This design was run with a modified .lib file in place of the original IHP SG13G2 PDK's. Gate delays, capacitances and power were changed (see the excerpt below), so these are not the results of the original IHP SG13G2. The PDK's .lef, .gds and wire RC files are unchanged.

### src/rtl/fa_vector_driver.sv
// Exhaustive full-adder exerciser: sweeps all eight {A,B,Cin} vectors, lets each
// settle, checks the adder's Sout/Cout and counts failures with saturation.
module fa_vector_driver #(
    parameter int HOLD_CYCLES = 2,
    parameter int NUM_PASSES  = 1
) (
    input  logic       clk,
    input  logic       rst,
    input  logic       start,
    output logic       A,
    output logic       B,
    output logic       Cin,
    input  logic       Sout,
    input  logic       Cout,
    output logic       busy,
    output logic       done,
    output logic [2:0] vec_idx,
    output logic       mismatch,
    output logic [3:0] err_cnt
);

    typedef enum logic [1:0] {
        IDLE,
        APPLY,
        CHECK,
        DONE
    } state_t;

    localparam logic [3:0] HOLD_LAST = 4'(HOLD_CYCLES - 1);
    localparam logic [3:0] PASS_LAST = 4'(NUM_PASSES - 1);

    state_t     state;
    logic [3:0] hold_cnt;
    logic [3:0] pass_cnt;
    logic       start_req;
    logic       exp_sum;
    logic       exp_cout;
    logic       fail;

    always_comb begin
        {A, B, Cin} = 3'b000;
        if (state == APPLY || state == CHECK) begin
            {A, B, Cin} = vec_idx;
        end
        exp_sum  = ^vec_idx;
        exp_cout = (vec_idx[2] & vec_idx[1]) | (vec_idx[2] & vec_idx[0]) |
                   (vec_idx[1] & vec_idx[0]);
        fail     = (Sout != exp_sum) || (Cout != exp_cout);
    end

    // start is captured into start_req while idle/done; the run launches on the
    // following edge, which gives the one-cycle launch latency ahead of vector 0.
    always_ff @(posedge clk) begin
        if (rst) begin
            state     <= IDLE;
            hold_cnt  <= 4'd0;
            pass_cnt  <= 4'd0;
            start_req <= 1'b0;
            vec_idx   <= 3'd0;
            err_cnt   <= 4'd0;
            mismatch  <= 1'b0;
            busy      <= 1'b0;
            done      <= 1'b0;
        end else begin
            mismatch <= 1'b0;
            case (state)
                IDLE, DONE: begin
                    start_req <= start;
                    if (start_req) begin
                        state    <= APPLY;
                        busy     <= 1'b1;
                        done     <= 1'b0;
                        vec_idx  <= 3'd0;
                        pass_cnt <= 4'd0;
                        hold_cnt <= 4'd0;
                        err_cnt  <= 4'd0;
                    end
                end
                APPLY: begin
                    start_req <= 1'b0;
                    if (hold_cnt == HOLD_LAST) begin
                        state    <= CHECK;
                        hold_cnt <= 4'd0;
                    end else begin
                        hold_cnt <= hold_cnt + 4'd1;
                    end
                end
                CHECK: begin
                    start_req <= 1'b0;
                    if (fail) begin
                        mismatch <= 1'b1;
                        if (err_cnt != 4'd15) begin
                            err_cnt <= err_cnt + 4'd1;
                        end
                    end
                    if (vec_idx != 3'd7) begin
                        vec_idx <= vec_idx + 3'd1;
                        state   <= APPLY;
                    end else if (pass_cnt != PASS_LAST) begin
                        vec_idx  <= 3'd0;
                        pass_cnt <= pass_cnt + 4'd1;
                        state    <= APPLY;
                    end else begin
                        state <= DONE;
                        busy  <= 1'b0;
                        done  <= 1'b1;
                    end
                end
                default: begin
                    state <= IDLE;
                    busy  <= 1'b0;
                    done  <= 1'b0;
                end
            endcase
        end
    end

endmodule

### config.mk
export PLATFORM = ihp-sg13g2
export DESIGN_NAME = fa_vector_driver
export DESIGN_NICKNAME = d
export VERILOG_FILES = /design/src/rtl/fa_vector_driver.sv
export SDC_FILE = /design/constraint.sdc
export NUM_CORES = 1
export LEC_CHECK = 0
export ABC_AREA = 1
export BUFFER_PORTS_ARGS = -buffer_cell sg13g2_buf_2
export CORE_ASPECT_RATIO = 1.25
export CORE_MARGIN = 22
export CORE_UTILIZATION = 45
export CTS_BUF_LIST = sg13g2_buf_8
export DETAILED_ROUTE_END_ITERATION = 12
export LIB_FILES = /design/modified/sg13g2_stdcell_typ_1p20V_25C.lib
export PLACE_DENSITY = 0.7
export SYNTH_ARGS = -nofsm -noshare
export SYNTH_HDL_FRONTEND = slang
export SYNTH_SLANG_ARGS = --single-unit
### constraint.sdc
create_clock -name clk -period 3.1 [get_ports clk]
set_input_delay 0.465 -clock clk [delete_from_list [all_inputs] [get_ports clk]]
set_output_delay 0.465 -clock clk [all_outputs]
set_load 0.005 [all_outputs]
### ihp-sg13g2_excerpts/config.mk
# Some lines of ihp-sg13g2/config.mk
# A value set with ?= is a default, which the design's own settings replace.
export DONT_USE_CELLS += \
sg13g2_lgcp_1 \
sg13g2_sighold \
sg13g2_slgcp_1 \
sg13g2_dfrbp_2
export IO_PLACER_V ?= Metal2
export IO_PLACER_H ?= Metal3
export MIN_ROUTING_LAYER    ?= Metal2
export MAX_ROUTING_LAYER    ?= Metal5
### ihp-sg13g2_excerpts/tech.lef
# Some lines of ihp-sg13g2/lef/sg13g2_tech.lef
LAYER Metal1
  TYPE ROUTING ;
  DIRECTION HORIZONTAL ;
  PITCH 0.42 ;
  WIDTH 0.16 ;
END Metal1
LAYER Metal2
  TYPE ROUTING ;
  DIRECTION VERTICAL ;
  PITCH 0.48 ;
  WIDTH 0.20 ;
END Metal2
LAYER Metal3
  TYPE ROUTING ;
  DIRECTION HORIZONTAL ;
  PITCH 0.42 ;
  WIDTH 0.20 ;
END Metal3
LAYER Metal4
  TYPE ROUTING ;
  DIRECTION VERTICAL ;
  PITCH 0.48 ;
  WIDTH 0.20 ;
END Metal4
LAYER Metal5
  TYPE ROUTING ;
  DIRECTION HORIZONTAL ;
  PITCH 0.42 ;
  WIDTH 0.20 ;
END Metal5
# Some lines of ihp-sg13g2/lef/sg13g2_stdcell.lef
SITE CoreSite
  CLASS CORE ;
  SIZE 0.48 BY 3.78 ;
END CoreSite
### ihp-sg13g2_excerpts/setRC.tcl
# Some lines of ihp-sg13g2/setRC.tcl
# kohm/um and pF/um, for estimates until the routed wires are extracted.
set_layer_rc -layer Metal2 -resistance 2.53519E-03 -capacitance 1.69121E-04
set_layer_rc -layer Metal3 -resistance 1.54329E-03 -capacitance 1.82832E-04
set_layer_rc -layer Metal4 -resistance 6.31424E-04 -capacitance 1.66454E-04
set_layer_rc -layer Metal5 -resistance 6.84051E-04 -capacitance 8.57431E-05
set_wire_rc -signal -resistance 2.07259E-03 -capacitance 1.73072E-04
set_wire_rc -clock -resistance 2.48603E-03 -capacitance 1.44812E-04
### ihp-sg13g2_excerpts/modified/cells.lib
/* modified .lib (not the original values) */
/* Excerpt of the modified library that the flow read. Cells: for some kinds of gate, the type with
   the most instances after synthesis of the first run. It also covers part of the worst setup path
   after synthesis of the first run. Delay tables are given for some arcs of that path, cut to the
   rows and columns near its slews and loads. Further tables are examples, with their first few
   index points only. Other cells, attributes and tables are omitted. */
/* /design/modified/sg13g2_stdcell_typ_1p20V_25C.lib (modified) */
library (sg13g2_stdcell_typ_1p20V_25C) {
  delay_model : table_lookup;
  capacitive_load_unit (1,pf);
  leakage_power_unit : "1pW";
  time_unit : "1ns";
  voltage_unit : "1V";
  nom_voltage : 1.2;
  power_lut_template (POWER_7x7ds1) {
    variable_1 : input_transition_time;
    variable_2 : total_output_net_capacitance;
  }
  lu_table_template (TIMING_DELAY_7x7ds1) {
    variable_1 : input_net_transition;
    variable_2 : total_output_net_capacitance;
  }
  power_lut_template (passive_POWER_7x1ds1) {
    variable_1 : input_transition_time;
  }
  cell (sg13g2_a21oi_1) {
    area : 9.072;
    cell_leakage_power : 138.517;
    pin (Y) {
      direction : "output";
      function : "!((A1*A2)+B1)";
      timing () {
        related_pin : "A1";
        timing_sense : negative_unate;
        timing_type : combinational;
        cell_rise (TIMING_DELAY_7x7ds1) {
          index_1 ("0.0186, 0.0966, 0.174");
          index_2 ("0.001, 0.0234, 0.039");
          values ( \
            "0.0609833, 0.232314, 0.349357", \
            "0.0944421, 0.274511, 0.392105", \
            "0.112758, 0.309988, 0.429078" \
          );
        }
      }
    }
    pin (A1) {
      direction : "input";
      capacitance : 0.00352629;
    }
    pin (A2) {
      direction : "input";
      capacitance : 0.0035679;
    }
    pin (B1) {
      direction : "input";
      capacitance : 0.0033676;
    }
  }
  cell (sg13g2_and3_1) {
    area : 12.7008;
    cell_leakage_power : 112.93;
    pin (X) {
      direction : "output";
      function : "(A*B*C)";
      timing () {
        related_pin : "A";
        timing_sense : positive_unate;
        timing_type : combinational;
        cell_rise (TIMING_DELAY_7x7ds1) {
          index_1 ("0.0186, 0.0966, 0.174");
          index_2 ("0.001, 0.0234, 0.039");
          values ( \
            "0.147437, 0.271433, 0.343532", \
            "0.199588, 0.324422, 0.396993", \
            "0.237552, 0.364903, 0.437511" \
          );
        }
      }
    }
    pin (A) {
      direction : "input";
      capacitance : 0.00334715;
    }
    pin (B) {
      direction : "input";
      capacitance : 0.00331902;
    }
    pin (C) {
      direction : "input";
      capacitance : 0.00332967;
    }
  }
  cell (sg13g2_buf_1) {
    area : 7.2576;
    cell_leakage_power : 161.063;
    pin (X) {
      direction : "output";
      function : "A";
      timing () {
        related_pin : "A";
        timing_sense : positive_unate;
        timing_type : combinational;
        cell_rise (TIMING_DELAY_7x7ds1) {
          index_1 ("0.0186, 0.0966, 0.174");
          index_2 ("0.001, 0.0234");
          values ( \
            "0.0874736, 0.202954", \
            "0.146035, 0.262641", \
            "0.182667, 0.300571" \
          );
        }
      }
    }
    pin (A) {
      direction : "input";
      capacitance : 0.00289714;
    }
  }
  cell (sg13g2_dfrbpq_1) {
    area : 48.9888;
    cell_leakage_power : 745.353;
    pin (Q) {
      direction : "output";
      function : "IQ";
      timing () {
        related_pin : "CLK";
        timing_sense : non_unate;
        timing_type : rising_edge;
        cell_rise (TIMING_DELAY_7x7ds1) {
          index_1 ("0.0186, 0.0966");
          index_2 ("0.001, 0.0234, 0.039");
          values ( \
            "0.186011, 0.263652, 0.315198", \
            "0.230721, 0.309045, 0.360729" \
          );
        }
      }
    }
    pin (CLK) {
      direction : "input";
      capacitance : 0.00279738;
      internal_power () {
        rise_power (passive_POWER_7x1ds1) {
          index_1 ("0.0186, 0.0966");
          values ( \
            "0.0127038, 0.0122596" \
          );
        }
      }
    }
    pin (D) {
      direction : "input";
      capacitance : 0.00143382;
    }
    pin (RESET_B) {
      direction : "input";
      capacitance : 0.00513753;
    }
    ff (IQ,IQN) {
      clear : "RESET_B'";
      clocked_on : "CLK";
      next_state : "D";
    }
  }
  cell (sg13g2_inv_1) {
    area : 5.4432;
    cell_leakage_power : 80.6441;
    pin (Y) {
      direction : "output";
      function : "!(A)";
      timing () {
        related_pin : "A";
        timing_sense : negative_unate;
        timing_type : combinational;
        cell_rise (TIMING_DELAY_7x7ds1) {
          index_1 ("0.0186, 0.0966");
          index_2 ("0.001, 0.0234");
          values ( \
            "0.0308471, 0.127345", \
            "0.0597501, 0.191068" \
          );
        }
      }
    }
    pin (A) {
      direction : "input";
      capacitance : 0.00324022;
    }
  }
  cell (sg13g2_nand2_1) {
    area : 7.2576;
    cell_leakage_power : 90.1826;
    pin (Y) {
      direction : "output";
      function : "!(A*B)";
      timing () {
        related_pin : "A";
        timing_sense : negative_unate;
        timing_type : combinational;
        cell_rise (TIMING_DELAY_7x7ds1) {
          index_1 ("0.0186, 0.0966");
          index_2 ("0.001, 0.0234, 0.039");
          values ( \
            "0.0274888, 0.105101, 0.157416", \
            "0.0528838, 0.156711, 0.210892" \
          );
        }
      }
      timing () {
        related_pin : "B";
        timing_sense : negative_unate;
        timing_type : combinational;
        cell_fall (TIMING_DELAY_7x7ds1) {
          index_1 ("0.0186, 0.0966, 0.174");
          index_2 ("0.001, 0.0234, 0.039");
          values ( \
            "0.0424237, 0.155092, 0.232149", \
            "0.0722302, 0.199723, 0.277729", \
            "0.0895052, 0.237594, 0.319442" \
          );
        }
      }
      internal_power () {
        related_pin : "B";
        rise_power (POWER_7x7ds1) {
          index_1 ("0.0186, 0.0966, 0.174");
          index_2 ("0.001, 0.0234, 0.039");
          values ( \
            "0.00191815, 0.00206323, 0.00203896", \
            "0.00176814, 0.00192937, 0.00193448", \
            "0.00188254, 0.00186873, 0.00190522" \
          );
        }
      }
    }
    pin (A) {
      direction : "input";
      capacitance : 0.00274163;
    }
    pin (B) {
      direction : "input";
      capacitance : 0.00282921;
    }
  }
  cell (sg13g2_nand2_2) {
    area : 10.8864;
    pin (Y) {
      direction : "output";
      function : "!(A*B)";
      timing () {
        related_pin : "A";
        timing_sense : negative_unate;
        timing_type : combinational;
        cell_fall (TIMING_DELAY_7x7ds1) {
          index_1 ("0.0186, 0.0966");
          index_2 ("0.001, 0.0468");
          values ( \
            "0.0335884, 0.155469", \
            "0.0588837, 0.205561" \
          );
        }
      }
    }
    pin (A) {
      direction : "input";
      capacitance : 0.00531204;
    }
    pin (B) {
      direction : "input";
      capacitance : 0.00542747;
    }
  }
  cell (sg13g2_nor2_1) {
    area : 7.2576;
    cell_leakage_power : 77.9481;
    pin (Y) {
      direction : "output";
      function : "!(A+B)";
      timing () {
        related_pin : "A";
        timing_sense : negative_unate;
        timing_type : combinational;
        cell_rise (TIMING_DELAY_7x7ds1) {
          index_1 ("0.0186, 0.0966");
          index_2 ("0.001, 0.0234");
          values ( \
            "0.0528544, 0.217875", \
            "0.0826694, 0.25709" \
          );
        }
      }
      timing () {
        related_pin : "B";
        timing_sense : negative_unate;
        timing_type : combinational;
        cell_fall (TIMING_DELAY_7x7ds1) {
          index_1 ("0.0186, 0.0966");
          index_2 ("0.001, 0.0234, 0.039");
          values ( \
            "0.0276428, 0.0929132, 0.136346", \
            "0.0544276, 0.150924, 0.198061" \
          );
        }
      }
      internal_power () {
        related_pin : "B";
        rise_power (POWER_7x7ds1) {
          index_1 ("0.0186, 0.0966, 0.174");
          index_2 ("0.001, 0.0234, 0.039");
          values ( \
            "0.00203968, 0.00242118, 0.00242347", \
            "0.00196351, 0.00218989, 0.00222233", \
            "0.00210421, 0.0021697, 0.00218708" \
          );
        }
      }
    }
    pin (A) {
      direction : "input";
      capacitance : 0.00328393;
    }
    pin (B) {
      direction : "input";
      capacitance : 0.00315258;
    }
  }
  cell (sg13g2_o21ai_1) {
    area : 9.072;
    cell_leakage_power : 162.099;
    pin (Y) {
      direction : "output";
      function : "!((A1+A2)*B1)";
      timing () {
        related_pin : "A1";
        timing_sense : negative_unate;
        timing_type : combinational;
        cell_rise (TIMING_DELAY_7x7ds1) {
          index_1 ("0.0186, 0.0966");
          index_2 ("0.001, 0.0234");
          values ( \
            "0.126999, 0.424891", \
            "0.181162, 0.486461" \
          );
        }
      }
    }
    pin (A1) {
      direction : "input";
      capacitance : 0.00377614;
    }
    pin (A2) {
      direction : "input";
      capacitance : 0.00374147;
    }
    pin (B1) {
      direction : "input";
      capacitance : 0.00359479;
    }
  }
  cell (sg13g2_tiehi) {
    area : 7.2576;
    cell_leakage_power : 62.1307;
    pin (L_HI) {
      direction : "output";
      function : "1";
    }
  }
  cell (sg13g2_xnor2_1) {
    area : 14.5152;
    cell_leakage_power : 222.034;
    pin (Y) {
      direction : "output";
      function : "!(A^B)";
      timing () {
        related_pin : "A";
        timing_sense : non_unate;
        timing_type : combinational;
        cell_rise (TIMING_DELAY_7x7ds1) {
          index_1 ("0.0186, 0.0966");
          index_2 ("0.001, 0.0234, 0.039");
          values ( \
            "0.10988, 0.376558, 0.558221", \
            "0.165514, 0.441538, 0.623936" \
          );
        }
      }
    }
    pin (A) {
      direction : "input";
      capacitance : 0.00545314;
    }
    pin (B) {
      direction : "input";
      capacitance : 0.00493566;
    }
  }
}
Results with the modified .lib:
**The excerpt's cells in the synthesized netlist of the first run**

Instances and area:

| cell | count | total area (sq um) |
|---|---|---|
| nand2_1 | 41 | 297.6 |
| nor2_1 | 24 | 174.2 |
| inv_1 | 23 | 125.2 |
| dfrbpq_1 | 21 | 1028.8 |
| a21oi_1 | 15 | 136.1 |
| nand2_2 | 9 | 98.0 |
| and3_1 | 2 | 25.4 |
| xnor2_1 | 1 | 14.5 |
| o21ai_1 | 1 | 9.1 |
| buf_1 | 1 | 7.3 |
| tiehi | 1 | 7.3 |
| other types (10) | 27 | 266.7 |
| total | 166 | 2190.0 |

**Worst setup path after synthesis of the first run, arc by arc**

Ideal clock, no wire load.

- Path kind: in2reg
- Input arrival: 0.4650 ns

Arcs:

| cell | timing arc | edge in and out | slew at the input (ns) | output load (pF) | arc delay (ns) |
|---|---|---|---|---|---|
| inv_1 | A to Y | fall to rise | 0.0000 | 0.0060 | 0.0437 |
| nor2_1 | B to Y | rise to fall | 0.0432 | 0.0033 | 0.0438 |
| nor2_1 | A to Y | fall to rise | 0.0461 | 0.0028 | 0.0767 |
| nand2_1 | A to Y | rise to fall | 0.0572 | 0.0027 | 0.0596 |
| nand2_1 | A to Y | fall to rise | 0.0429 | 0.0029 | 0.0428 |
| nand2_1 | B to Y | rise to fall | 0.0383 | 0.0061 | 0.0762 |
| nand2_1 | A to Y | fall to rise | 0.0610 | 0.0054 | 0.0593 |
| nand2_2 | A to Y | rise to fall | 0.0488 | 0.0200 | 0.0980 |
| nand2_1 | A to Y | fall to rise | 0.0901 | 0.0028 | 0.0588 |
| nand2_1 | A to Y | rise to fall | 0.0444 | 0.0031 | 0.0568 |
| nor2_1 | B to Y | fall to rise | 0.0560 | 0.0014 | 0.0618 |

- Data arrival time: 1.1427 ns
- Required time: 2.9512 ns
- Setup slack: 1.8086 ns

Results with the modified .lib:
==> impl_summary.md, run 1 <==
Clock network
Post-CTS timing repair inserted 0 buffers for setup. The clock slew seen by the registers of the worst setup and hold paths is 50 ps. At the later pin of the worst-skew pair, clock insertion delay measures 280 ps. The clock drives 21 sinks.

The clock tree from TritonCTS is built. Post-CTS repair changed the size of 0 cells. The TritonCTS buffer count is 5. The maximum count of clock buffers along a single path is 2. The maximum level of the CTS H-tree is 2. The number of buffers inserted for hold repair after clock tree synthesis is 0. The cell at the root of the clock tree is sg13g2_buf_8.

Power and ir drop
The share of power burned in registers is 56.4%. Of the total power, the clock network draws 18.3%. Dividing total power by cell area gives a power density of 358 nW/um^2. The switching power summed over all nets is 264 uW.

Combinational logic burns 25.3% of the power. Cell internal power was estimated by the tool at 678 uW. Power comes to 942 uW.

Of the total power, the share spent switching nets is 28.0%. The analysis attributes to cell leakage a power of 152 nW. The worst supply voltage drop on vdd is 2.41 mV.

Min path
The path category of the worst min-delay check is reg2reg.

STA
The max-fanout violation count is 0. The number of max-slew violations in the final report is 0. Hold is met by 388 ps. The relative slew slack is 88.9%.

Dividing the final minimum period by the clock period gives 55.0%. The number of hold violations in the final report is 0. Setup repair after global routing left no endpoint under its margin. At the pin with the least slew margin, the transition time is 277 ps. The final setup TNS is 0 ps. Setup violations remaining at the end of the flow were counted as 0.

Clock skew on the completed layout was measured at 2.18 ps. The final critical-path setup slack is 1400 ps. Derived from the worst setup path, the maximum achievable clock frequency is 587 MHz.

The time the final worst path needs with I/O delays and setup is 1700 ps.

Logic synthesis
The number of different library cells in the post-synthesis netlist is 21. For this run, the register share of the synthesized area comes to 47.0%. The average cell area after synthesis is 13.2 sq um. In this run, synthesis produced a sequential element count of 21. The total standard cell area after synthesis is 2190 sq um. Counting every instance in the synthesized netlist gives 166. For this run, the number of Yosys warnings is 1.

Global routing
Summed over all layers, the global routing overflow is 0. The via count of the first global-routing pass is 1,012. The wire length of the first global-routing pass is 5.75 mm. Global routing used 4.22% of the available tracks across all layers. The largest net degree at the start of global routing is 9. The number of antenna violations at the first check in global routing is 0.

Layout
The final cell utilization of the core is 56.2%. Compared with the post-synthesis result, the final layout area differs by 20.1%. For this run, the number of standard cells in the final layout without fillers is 212. The post-route netlist has 18.4% of its cells at a drive strength greater than 1. Once layout is done, the placed cells without fillers occupy 2630 sq um. The number of filler cells placed in the layout is 278.

The final layout contains 216 nets. The total inserted antenna cells is 0.

Floorplan
For this configuration, the core starts out at a cell density of 46.8%. The cell row count is 20. The floorplan step defined a die boundary enclosing 13,000 sq um. In this run the standard cell core region covers 4680 sq um.

The die is 122 microns tall. The number of tap cells inserted is 0. The I/O pin total is 18. The floorplan step set the die width to 106 microns.

Place
Counting tap cells, the placed design contains a total of 204 instances. At the end of routability-driven placement, the weighted congestion stood at 0.471. The post-placement cell area is 2500 sq um. The count of input and output buffers is 17.

The HPWL after detailed placement is 2.96 mm. Prior to clock tree synthesis, the placed netlist has a worst setup slack of 1390 ps.

Worst setup path
The critical path launch point type is a flip-flop. The endpoint arrival time on the critical path is 1830 ps. The kind of critical path is reg2reg.

Data on the critical path is required at its endpoint by 3220 ps. The nature of the critical path endpoint is a flip-flop. Along the worst path, the maximum fanout reaches 7.

Routing
The via total after detailed routing is 1,062. The routed length per placed instance is 17.0 microns. The DRC violations left is 0. The detailed-route wire length is 3.61 mm.

Using the TritonRoute via totals, the vias-per-cell ratio works out to 5.01. The first detailed-routing pass ran for 4 iterations. The detail route stage leaves a number of antenna-violating nets equal to 0. The violation count after the first detailed-routing iteration is 33.

Run
Max-cap violations in this run came to 0.

Status
The flow ran to the end, and the final reports show no timing, DRC or antenna violations.
## kinds of logic after synthesis
family,count (synthesis),share of synthesized area [%]
buf+inv,29,8.20
simple gates,97,36.5
xor+xnor,1,0.663
flops,21,47.0
other cells,1,0.331
compound gates,17,7.29
## power groups by stage
stage / Clock, mW / Combinational [mW] / Sequential [mW]
4_1_cts: 0.178 / 0.241 / 0.532
6_report: 0.172 / 0.238 / 0.532
3_3_place_gp: 0 / 0.234 / 0.536
2_1_floorplan: 0 / 0.173 / 0.533
3_5_place_dp: 0 / 0.240 / 0.539
5_1_grt: 0.188 / 0.272 / 0.536
## final timing paths
| kind | startpoint | to | slack, ps | cells after the start |
|---|---|---|---|---|
| worst max-delay path | state[0] | pass_cnt[2] | 1400 | 10 |
| worst min register to register | done | done | 390 | 2 |
| worst max register to register | state[0] | pass_cnt[2] | 1400 | 10 |
| worst min-delay path | done | done | 390 | 2 |
## state kept, by name (all words and copies together), names as in the netlist
signal,flops
vec_idx,3
busy,1
pass_cnt,4
mismatch,1
hold_cnt,4
err_cnt,4
done,1
start_req,1
state,2
## Yosys cell counts
master	number	area (sq um)
sg13g2_o21ai_1	1	9.07
sg13g2_nand2_2	9	98.0
sg13g2_nand2_1	41	298
sg13g2_a21oi_1	15	136
sg13g2_nand4_1	1	10.9
sg13g2_nor3_2	1	16.3
sg13g2_xnor2_1	1	14.5
sg13g2_nor3_1	7	63.5
sg13g2_dfrbpq_1	21	1030
sg13g2_inv_1	23	125
sg13g2_nor2_1	24	174
sg13g2_nand3_1	5	45.4
sg13g2_and3_1	2	25.4
sg13g2_inv_2	2	14.5
sg13g2_buf_1	1	7.26
sg13g2_nand2b_1	5	45.4
sg13g2_nor2_2	1	10.9
sg13g2_a21oi_2	1	14.5
sg13g2_nand3b_1	1	12.7
sg13g2_inv_4	3	32.7
sg13g2_tiehi	1	7.26
## area by class of cell
class                      instances  area [sq um]  share of cell area (%)
sequential                        21          1030                    39.1
inverter                          28           172                    6.55
timing repair buffer              19           169                    6.41
tie                               21           152                    5.79
multi-input combinational        115           974                    37.0
clock inverter                     3          16.3                   0.621
clock buffer                       5           118                    4.48
## worst max-delay path: stages (launching register included)
cell	delay, ps
sg13g2_dfrbpq_1	250
sg13g2_inv_2	60
sg13g2_nand2_2	170
sg13g2_inv_4	100
sg13g2_buf_1	300
sg13g2_nand2_1	140
sg13g2_nand2_2	70
sg13g2_nand2_2	170
sg13g2_inv_4	80
sg13g2_a21oi_1	100
sg13g2_nor3_1	110
## cells in the final DEF, fill, tap and decap left out, types with 2 or more instances in the layout
cell / count
sg13g2_nand2b_1: 5
sg13g2_a21oi_1: 15
sg13g2_and3_1: 2
sg13g2_dfrbpq_1: 21
sg13g2_inv_1: 26
sg13g2_nand2_2: 9
sg13g2_tiehi: 21
sg13g2_inv_2: 2
sg13g2_buf_1: 2
sg13g2_nor2_1: 24
sg13g2_nand3_1: 5
sg13g2_buf_8: 5
sg13g2_inv_4: 3
sg13g2_nor3_1: 7
sg13g2_buf_2: 17
sg13g2_nand2_1: 41
## layer usage
layer	global-route usage, %	wire, microns
Metal2	11.9	2110
Metal3	5.86	1430
Metal5	0	0
Metal4	0	66
Note: power is estimated with default switching activity, not from simulation.
==> run 2, diff against run 1 <==
--- a/config.mk
+++ b/config.mk
@@ -5,7 +5,7 @@
 export SDC_FILE = /design/constraint.sdc
 export NUM_CORES = 1
 export LEC_CHECK = 0
-export ABC_AREA = 1
+export ABC_AREA = 0
 export BUFFER_PORTS_ARGS = -buffer_cell sg13g2_buf_2
 export CORE_ASPECT_RATIO = 1.25
 export CORE_MARGIN = 22
==> constraint.sdc (replaced) <==
create_clock -name clk -period 1.75 [get_ports clk]
set_input_delay 0.2625 -clock clk [delete_from_list [all_inputs] [get_ports clk]]
set_output_delay 0.2625 -clock clk [all_outputs]
set_load 0.005 [all_outputs]
Results with the modified .lib:
==> run 2 against run 1 <==
Sequential share of layout area shrank 0.30 points; core utilization grew 0.93 points; first-iteration DRC count grew to 3.2 times the previous value; global-route usage grew 0.36 points; die area shrank 0.76%; critical path type unchanged.
==> impl_summary.md, run 2 <==
Place
The number of cells in the design after placement came to 187 (was 204). The count of input and output buffers is 17 (unchanged). The HPWL after detailed placement is 3.14 mm (was 2.96 mm). The placer congestion estimate was 0.493 (was 0.471).

Min path
The path category of the worst min-delay check was in2reg (was reg2reg). The number of cells on the worst hold path was 2 (unchanged). The hold path startpoint is start (was done).

Routing
The violation count after the first detailed-routing iteration is 105 (was 33). The count of nets left with antenna violations after detail routing is 0 (unchanged). The routed length per placed instance is 19.8 microns (was 17.0 microns). The DRC violations left was 0 (unchanged). The via total after detailed routing is 1,103 (was 1,062).

The detailed-route wire length is 3.89 mm (was 3.61 mm). The detail-routed via count per cell is 5.63 (was 5.01). The number of iterations in the first detailed-routing pass is 4 (unchanged).

STA
The time the final worst path needs with I/O delays and setup is 1660 ps (was 1700 ps). RSZ-0062 raised after global routing: false (unchanged). The transition time at the pin with the least slew margin came to 304 ps (was 277 ps). The relative slew slack is 87.9% (was 88.9%). The final setup TNS is 0 ps (unchanged). The worst clock skew on the final layout was 3.10 ps (was 2.18 ps). The number of setup violations in the final report is 0 (unchanged). The max-fanout violation count is 0 (unchanged). The worst-case hold slack was 251 ps (was 388 ps). The number of max-slew violations in the final report was 0 (unchanged). The maximum achievable frequency is 604 MHz (was 587 MHz). The number of hold violations in the final report came to 0 (unchanged). The final critical-path share of the clock period came to 94.6% (was 55.0%).

Global routing
The global route total overflow was 0 (unchanged). The largest net degree at the start of global routing came to 9 (unchanged). The number of antenna violations at the first check in global routing is 0 (unchanged). The total global routing track utilization came to 4.58% (was 4.22%). The via count of the first global-routing pass was 1,049 (was 1,012). The wire length of the first global-routing pass is 6.27 mm (was 5.75 mm).

Worst setup path
The nature of the critical path endpoint is a flip-flop (unchanged). The required time of the critical path is 1880 ps (was 3220 ps). CP cell instances: or2_1 -> o21ai_1 -> a221oi_1 -> buf_2 -> nand4_1 -> a21oi_1 (was inv_2 -> nand2_2 -> inv_4 -> buf_1 -> nand2_1 -> nand2_2 -> nand2_2 -> inv_4 -> a21oi_1 -> nor3_1). The path depth of the worst reg2reg path is 6 (was 10).

The worst setup path startpoint is vec_idx[1] (was state[0]). The critical path launch point type is a flip-flop (unchanged). The delay contributed by the slowest stage of the critical path came to 320 ps (was 300 ps). The kind of critical path was reg2reg (unchanged). The startpoint of the worst-slack reg-to-reg timing path was vec_idx[1] (was state[0]).

The endpoint arrival time on the critical path is 1780 ps (was 1830 ps). The standard cell with the maximum stage delay on the critical path is sg13g2_a221oi_1 (was sg13g2_buf_1). The biggest fanout along the worst timing path is 7 (unchanged).

Clock network
The cell at the root of the clock tree is sg13g2_buf_8 (unchanged). The clock tree from TritonCTS is built (unchanged). The clock slew seen by the registers of the worst setup and hold paths is 50 ps (about the same). The number of sinks on the clock net is 21 (unchanged). The maximum count of clock buffers along a single path came to 2 (unchanged). The source-to-sink clock delay at the later pin of the worst-skew pair came to 280 ps (about the same). The TritonCTS buffer count is 5 (unchanged).

The maximum level of the CTS H-tree was 2 (unchanged).

Layout
The post-layout net count is 200 (was 216). The share of post-route cells with drive strength above 1 was 15.3% (was 18.4%). The area growth from synthesis to final layout is 23.7% (was 20.1%). The final cell utilization of the core is 57.1% (was 56.2%). The final instance count without filler cells is 196 (was 212). Largest registers: err_cnt x4, hold_cnt x4, pass_cnt x4 (unchanged). The most common cell after layout, fill and taps aside was sg13g2_tiehi (was sg13g2_nand2_1). The total inserted antenna cells is 0 (unchanged). Highest-count cells in the layout ignoring fill and taps: sg13g2_tiehi (21), sg13g2_a21oi_1 (20), sg13g2_buf_2 (20) (was sg13g2_nand2_1 (41), sg13g2_inv_1 (26), sg13g2_nor2_1 (24)).

Power and ir drop
The leakage power was 152 nW (about the same). The worst supply voltage drop on vdd is 3.34 mV (was 2.41 mV). The overall power after layout is 1.29 mW (was 942 uW). The total power density per cell area is 483 nW/um^2 (was 358 nW/um^2).

Logic synthesis
The number of different library cells in the post-synthesis netlist is 27 (was 21). The total standard cell area after synthesis came to 2160 sq um (was 2190 sq um). Commonest cells post-synth: sg13g2_dfrbpq_1 (21), sg13g2_a21oi_1 (20), sg13g2_nor2_1 (17), sg13g2_inv_1 (8), sg13g2_nand2_1 (8) (was sg13g2_nand2_1 (41), sg13g2_nor2_1 (24), sg13g2_inv_1 (23), sg13g2_dfrbpq_1 (21), sg13g2_a21oi_1 (15)).

The number of synthesized register bits was 21 (unchanged). Largest cells by area after synthesis: sg13g2_dfrbpq_1 (48%), sg13g2_a21oi_1 (8.4%), sg13g2_nor2_1 (5.7%), sg13g2_xnor2_1 (3.4%), sg13g2_o21ai_1 (2.9%) (was sg13g2_dfrbpq_1 (47%), sg13g2_nand2_1 (14%), sg13g2_nor2_1 (8.0%), sg13g2_a21oi_1 (6.2%), sg13g2_inv_1 (5.7%)). The predominant post-synthesis flop cell was sg13g2_dfrbpq_1 (unchanged). The average cell area after synthesis is 15.4 sq um (was 13.2 sq um).

The cell type with the largest total area after synthesis is sg13g2_dfrbpq_1 (unchanged). The proportion of netlist area held by the largest area contributor came to 47.6% (was 47.0%). The synthesized instance count is 140 (was 166). The portion of the post-synthesis area used by sequential elements is 47.6% (was 47.0%). The cell with the most instances after synthesis was sg13g2_dfrbpq_1 (was sg13g2_nand2_1). The count of yosys warnings during synthesis is 1 (unchanged).

Floorplan
The initial core utilization is 46.2% (was 46.8%). The die extent in y is 122 microns (about the same). The I/O pin total is 18 (unchanged).

The number of tap cells inserted is 0 (unchanged). The die outline width came to 106 microns (about the same). The die area is 12,900 sq um (was 13,000 sq um). The total core area is 4680 sq um (unchanged).

The cell row count is 20 (unchanged).

Status
Result of the run: finished clean (unchanged).

Run
The number of violations of the max-capacitance limit came to 0 (unchanged).
## run 2: changes by cell type after synthesis, sizes merged, moves of 3 or more
cell and delta:
nand2 -42, inv -20, nor2 -8, nor2b +6, o21ai +6, and2 +5, nor3 -5, a21o +4
a21oi +4, nand4 +4, xnor2 +4, xor2 +3
## run 2: metal layers
metal / part of all wire [%] / wire (microns) / GRT usage (%) / up-vias
Metal4: 5.9 / 231 / 0 / 0
Metal1: - / - / - / 594
Metal5: 0 / 0 / 0 / -
Metal2: 55 / 2140 / 12.9 / 466
Metal3: 39 / 1520 / 6.32 / 43
## run 2: cell type report
class / count / area [sq um]
multi-input cells: 108 / 1050
clock buffers: 5 / 118
repair buffers: 30 / 254
tie cells: 21 / 152
fillers: 272 / 2010
flip-flops and latches: 21 / 1040
clock inverters: 3 / 16.3
inverters: 8 / 43.5
## run 2: critical path: cells and delay by family, from the launching register on
family / cells / cell delay (ps)
flops: 1 / 290
simple gates: 2 / 310
compound gates: 3 / 580
buf+inv: 1 / 320
## run 2: through the flow
stage                     instance area (sq um)  setup WS [ps]
after CTS                                  2660           23.1
after floorplan                            2310           45.9
final                                      2670           94.6
after global placement                     2520           76.8
after global routing                       2670           19.3
after detailed placement                   2520          -29.7
## run 2: power breakdown
part / internal (mW) / switching (mW) / total [mW]
registers: 0.791 / 0.0274 / 0.818
logic: 0.0665 / 0.107 / 0.173
clock network: 0.168 / 0.133 / 0.301
## run 2: worst paths after layout
path                                    to  slack (ps)
worst max register to register  err_cnt[3]          90
worst min-delay path             start_req         250
worst min register to register        done         390
worst max-delay path            err_cnt[3]          90
## run 2: kinds of logic (layout without fill, tap and decap cells)
group | after synthesis | after routing | synth area share, %
XOR/XNOR | 8 | 8 | 5.37
AO/OA/AOI/OAI | 34 | 34 | 15.3
AND/OR/NAND/NOR | 65 | 65 | 27.1
buffers and inverters | 10 | 46 | 3.44
multiplexers | 1 | 1 | 0.839
other | 1 | 21 | 0.336
flip-flops | 21 | 21 | 47.6
## run 2: what timing repair did
action	4_1_cts	5_1_grt
hold endpoints to repair	0	0
gates resized for setup	1	6
pin swaps	1	3
cloned	0	0
hold buffers	0	0
setup buffers	1	0
setup endpoints to repair	3	8
==> run 3, diff against run 2 <==
--- a/config.mk
+++ b/config.mk
@@ -7,13 +7,12 @@
 export LEC_CHECK = 0
 export ABC_AREA = 0
 export BUFFER_PORTS_ARGS = -buffer_cell sg13g2_buf_2
-export CORE_ASPECT_RATIO = 1.25
 export CORE_MARGIN = 22
-export CORE_UTILIZATION = 45
+export CORE_UTILIZATION = 55
 export CTS_BUF_LIST = sg13g2_buf_8
 export DETAILED_ROUTE_END_ITERATION = 12
 export LIB_FILES = /design/modified/sg13g2_stdcell_typ_1p20V_25C.lib
-export PLACE_DENSITY = 0.7
+export PLACE_DENSITY = 0.82
 export SYNTH_ARGS = -nofsm -noshare
 export SYNTH_HDL_FRONTEND = slang
 export SYNTH_SLANG_ARGS = --single-unit
Results with the modified .lib:
==> run 3 against run 2 <==
Wire length is essentially flat; clock skew rose by 1.3 ps; critical endpoint is now err_cnt[0]; combinational power barely moved; register-to-register slack improved by 20 ps; critical path type unchanged; setup slack improved by 16 ps; sequential share of layout area shrank 0.42 points; critical path depth is 1 lower; cell count is 2.0% higher; non-clock buffer count increased by 4.
==> impl_summary.md, run 3 (same netlist as run 2, synthesis figures left out) <==
Status
Result of the run: finished clean (unchanged).

Floorplan
The number of tap cells inserted is 0 (unchanged). The die outline width came to 107 microns (was 106 microns). The cell row count is 16 (was 20).

The die area is 11,400 sq um (was 12,900 sq um). The I/O pin total is 18 (unchanged). The die extent in y was 107 microns (was 122 microns).

The total core area was 3770 sq um (was 4680 sq um). The initial core utilization was 57.3% (was 46.2%).

Layout
The number of filler cells placed in the layout came to 196 (was 272). The post-layout net count came to 204 (was 200). The most common cell after layout, fill and taps aside is sg13g2_tiehi (unchanged). The area growth from synthesis to final layout is 25.0% (was 23.7%). Highest-count cells in the layout ignoring fill and taps: sg13g2_tiehi (21), sg13g2_a21oi_1 (20), sg13g2_buf_2 (20) (unchanged). The multi-input logic area is 1050 sq um (unchanged). The footprint of the flip-flops and latches is 1040 sq um (unchanged). The share of post-route cells with drive strength above 1 is 15.5% (was 15.3%). The total inserted antenna cells was 0 (unchanged). The final instance count without filler cells is 200 (was 196).

Largest registers: err_cnt x4, hold_cnt x4, pass_cnt x4 (unchanged).

STA
RSZ-0062 raised after global routing: true (was false). The number of max-slew violations in the final report is 0 (unchanged). The worst-case hold slack is 247 ps (was 251 ps).

The relative slew slack is 88.4% (was 87.9%). The number of hold violations in the final report is 0 (unchanged). The transition time at the pin with the least slew margin is 291 ps (was 304 ps). The final critical-path share of the clock period came to 93.7% (was 94.6%). The number of setup violations in the final report is 0 (unchanged). The maximum achievable frequency was 610 MHz (was 604 MHz). The final setup TNS is 0 ps (unchanged). The time the final worst path needs with I/O delays and setup came to 1640 ps (was 1660 ps).

The max-fanout violation count is 0 (unchanged). The worst clock skew on the final layout was 4.39 ps (was 3.10 ps).

Clock network
The source-to-sink clock delay at the later pin of the worst-skew pair is 290 ps (was 280 ps). The maximum level of the CTS H-tree is 2 (unchanged). The clock tree from TritonCTS is built (unchanged). The TritonCTS buffer count is 5 (unchanged).

The number of sinks on the clock net came to 21 (unchanged). The clock slew seen by the registers of the worst setup and hold paths was 50 ps (about the same). The maximum count of clock buffers along a single path is 2 (unchanged). The number of buffers inserted for hold repair after clock tree synthesis was 0 (unchanged). The cell at the root of the clock tree is sg13g2_buf_8 (unchanged).

Routing
The via total after detailed routing is 1,112 (was 1,103). The number of iterations in the first detailed-routing pass is 4 (unchanged). The detailed-route wire length is 3.89 mm (about the same). The DRC violations left was 0 (unchanged).

The count of nets left with antenna violations after detail routing is 0 (unchanged). The routed length per placed instance is 19.4 microns (was 19.8 microns). The detail-routed via count per cell is 5.56 (was 5.63). The violation count after the first detailed-routing iteration came to 72 (was 105).

Power and ir drop
The worst supply voltage drop on vdd is 4.35 mV (was 3.34 mV). The overall power after layout is 1.29 mW (about the same). The total power density per cell area was 478 nW/um^2 (was 483 nW/um^2). The leakage power was 90.2 nW (was 152 nW).

Place
The HPWL after detailed placement is 3.06 mm (was 3.14 mm). The count of input and output buffers came to 17 (unchanged). The number of cells in the design after placement was 187 (unchanged).

The placer congestion estimate was 0.532 (was 0.493).

Global routing
The number of antenna violations at the first check in global routing came to 0 (unchanged). The largest net degree at the start of global routing was 9 (unchanged). The wire length of the first global-routing pass was 6.31 mm (was 6.27 mm). The total global routing track utilization is 5.24% (was 4.58%). The global route total overflow was 0 (unchanged). The via count of the first global-routing pass came to 1,093 (was 1,049).

Worst setup path
The kind of critical path is reg2reg (unchanged). The critical path launch point type is a flip-flop (unchanged). The endpoint arrival time on the critical path is 1790 ps (was 1780 ps).

The required time of the critical path came to 1900 ps (was 1880 ps). The biggest fanout along the worst timing path was 8 (was 7). The nature of the critical path endpoint is a flip-flop (unchanged).

Min path
The path category of the worst min-delay check is in2reg (unchanged).

Run
The number of violations of the max-capacitance limit is 0 (unchanged).
## run 3: cell types whose count changed in the layout (fill, tap and decap cells not counted)
cell and change:
sg13g2_buf_1 +4, sg13g2_and3_1 -1, sg13g2_and3_2 +1
## run 3: metal layers
metal	vias to the layer above	wire (microns)	global-route usage, %
Metal1	603	-	-
Metal4	0	190	0.310
Metal3	37	1560	7.44
Metal2	472	2140	14.2
Metal5	-	0	0
## run 3: metrics by stage
stage / utilization (%) / area, sq um / setup WS (ps)
after global placement: 66.8 / 2520 / 35.1
final: 71.6 / 2700 / 111
after global routing: 71.6 / 2700 / -21.3
after detailed placement: 66.8 / 2520 / -66.7
after CTS: 70.7 / 2670 / 3.70
after floorplan: - / 2310 / 45.9
## run 3: final timing paths
check,depth (start not counted),endpoint,slack [ps],from
min reg2reg,2,done,390,done
max,5,err_cnt[0],110,vec_idx[2]
min,2,start_req,250,start
max reg2reg,5,err_cnt[0],110,vec_idx[2]
## run 3: layout make-up
cell class | instances | area share (%)
timing repair buffer | 34 | 10.5
inverter | 8 | 1.61
multi-input combinational | 108 | 38.9
sequential | 21 | 38.4
clock buffer | 5 | 4.36
clock inverter | 3 | 0.604
tie | 21 | 5.64
## run 3: worst max-delay path: stages, from the launching register on
cell and delay (ps):
sg13g2_dfrbpq_2 280, sg13g2_xor2_1 260, sg13g2_a221oi_1 310, sg13g2_buf_2 310, sg13g2_buf_1 190, sg13g2_a21o_1 150
## run 3: repair_timing
item                                    CTS  global route
cloned                                    0             0
endpoints found under the setup margin    6             9
pin swaps                                 2             4
resized for setup                         0             8
setup buffers                             2             3
## run 3: power by group
part / switching, mW / internal, mW
Sequential: 0.0258 / 0.791
Combinational: 0.107 / 0.0677
Clock: 0.133 / 0.168
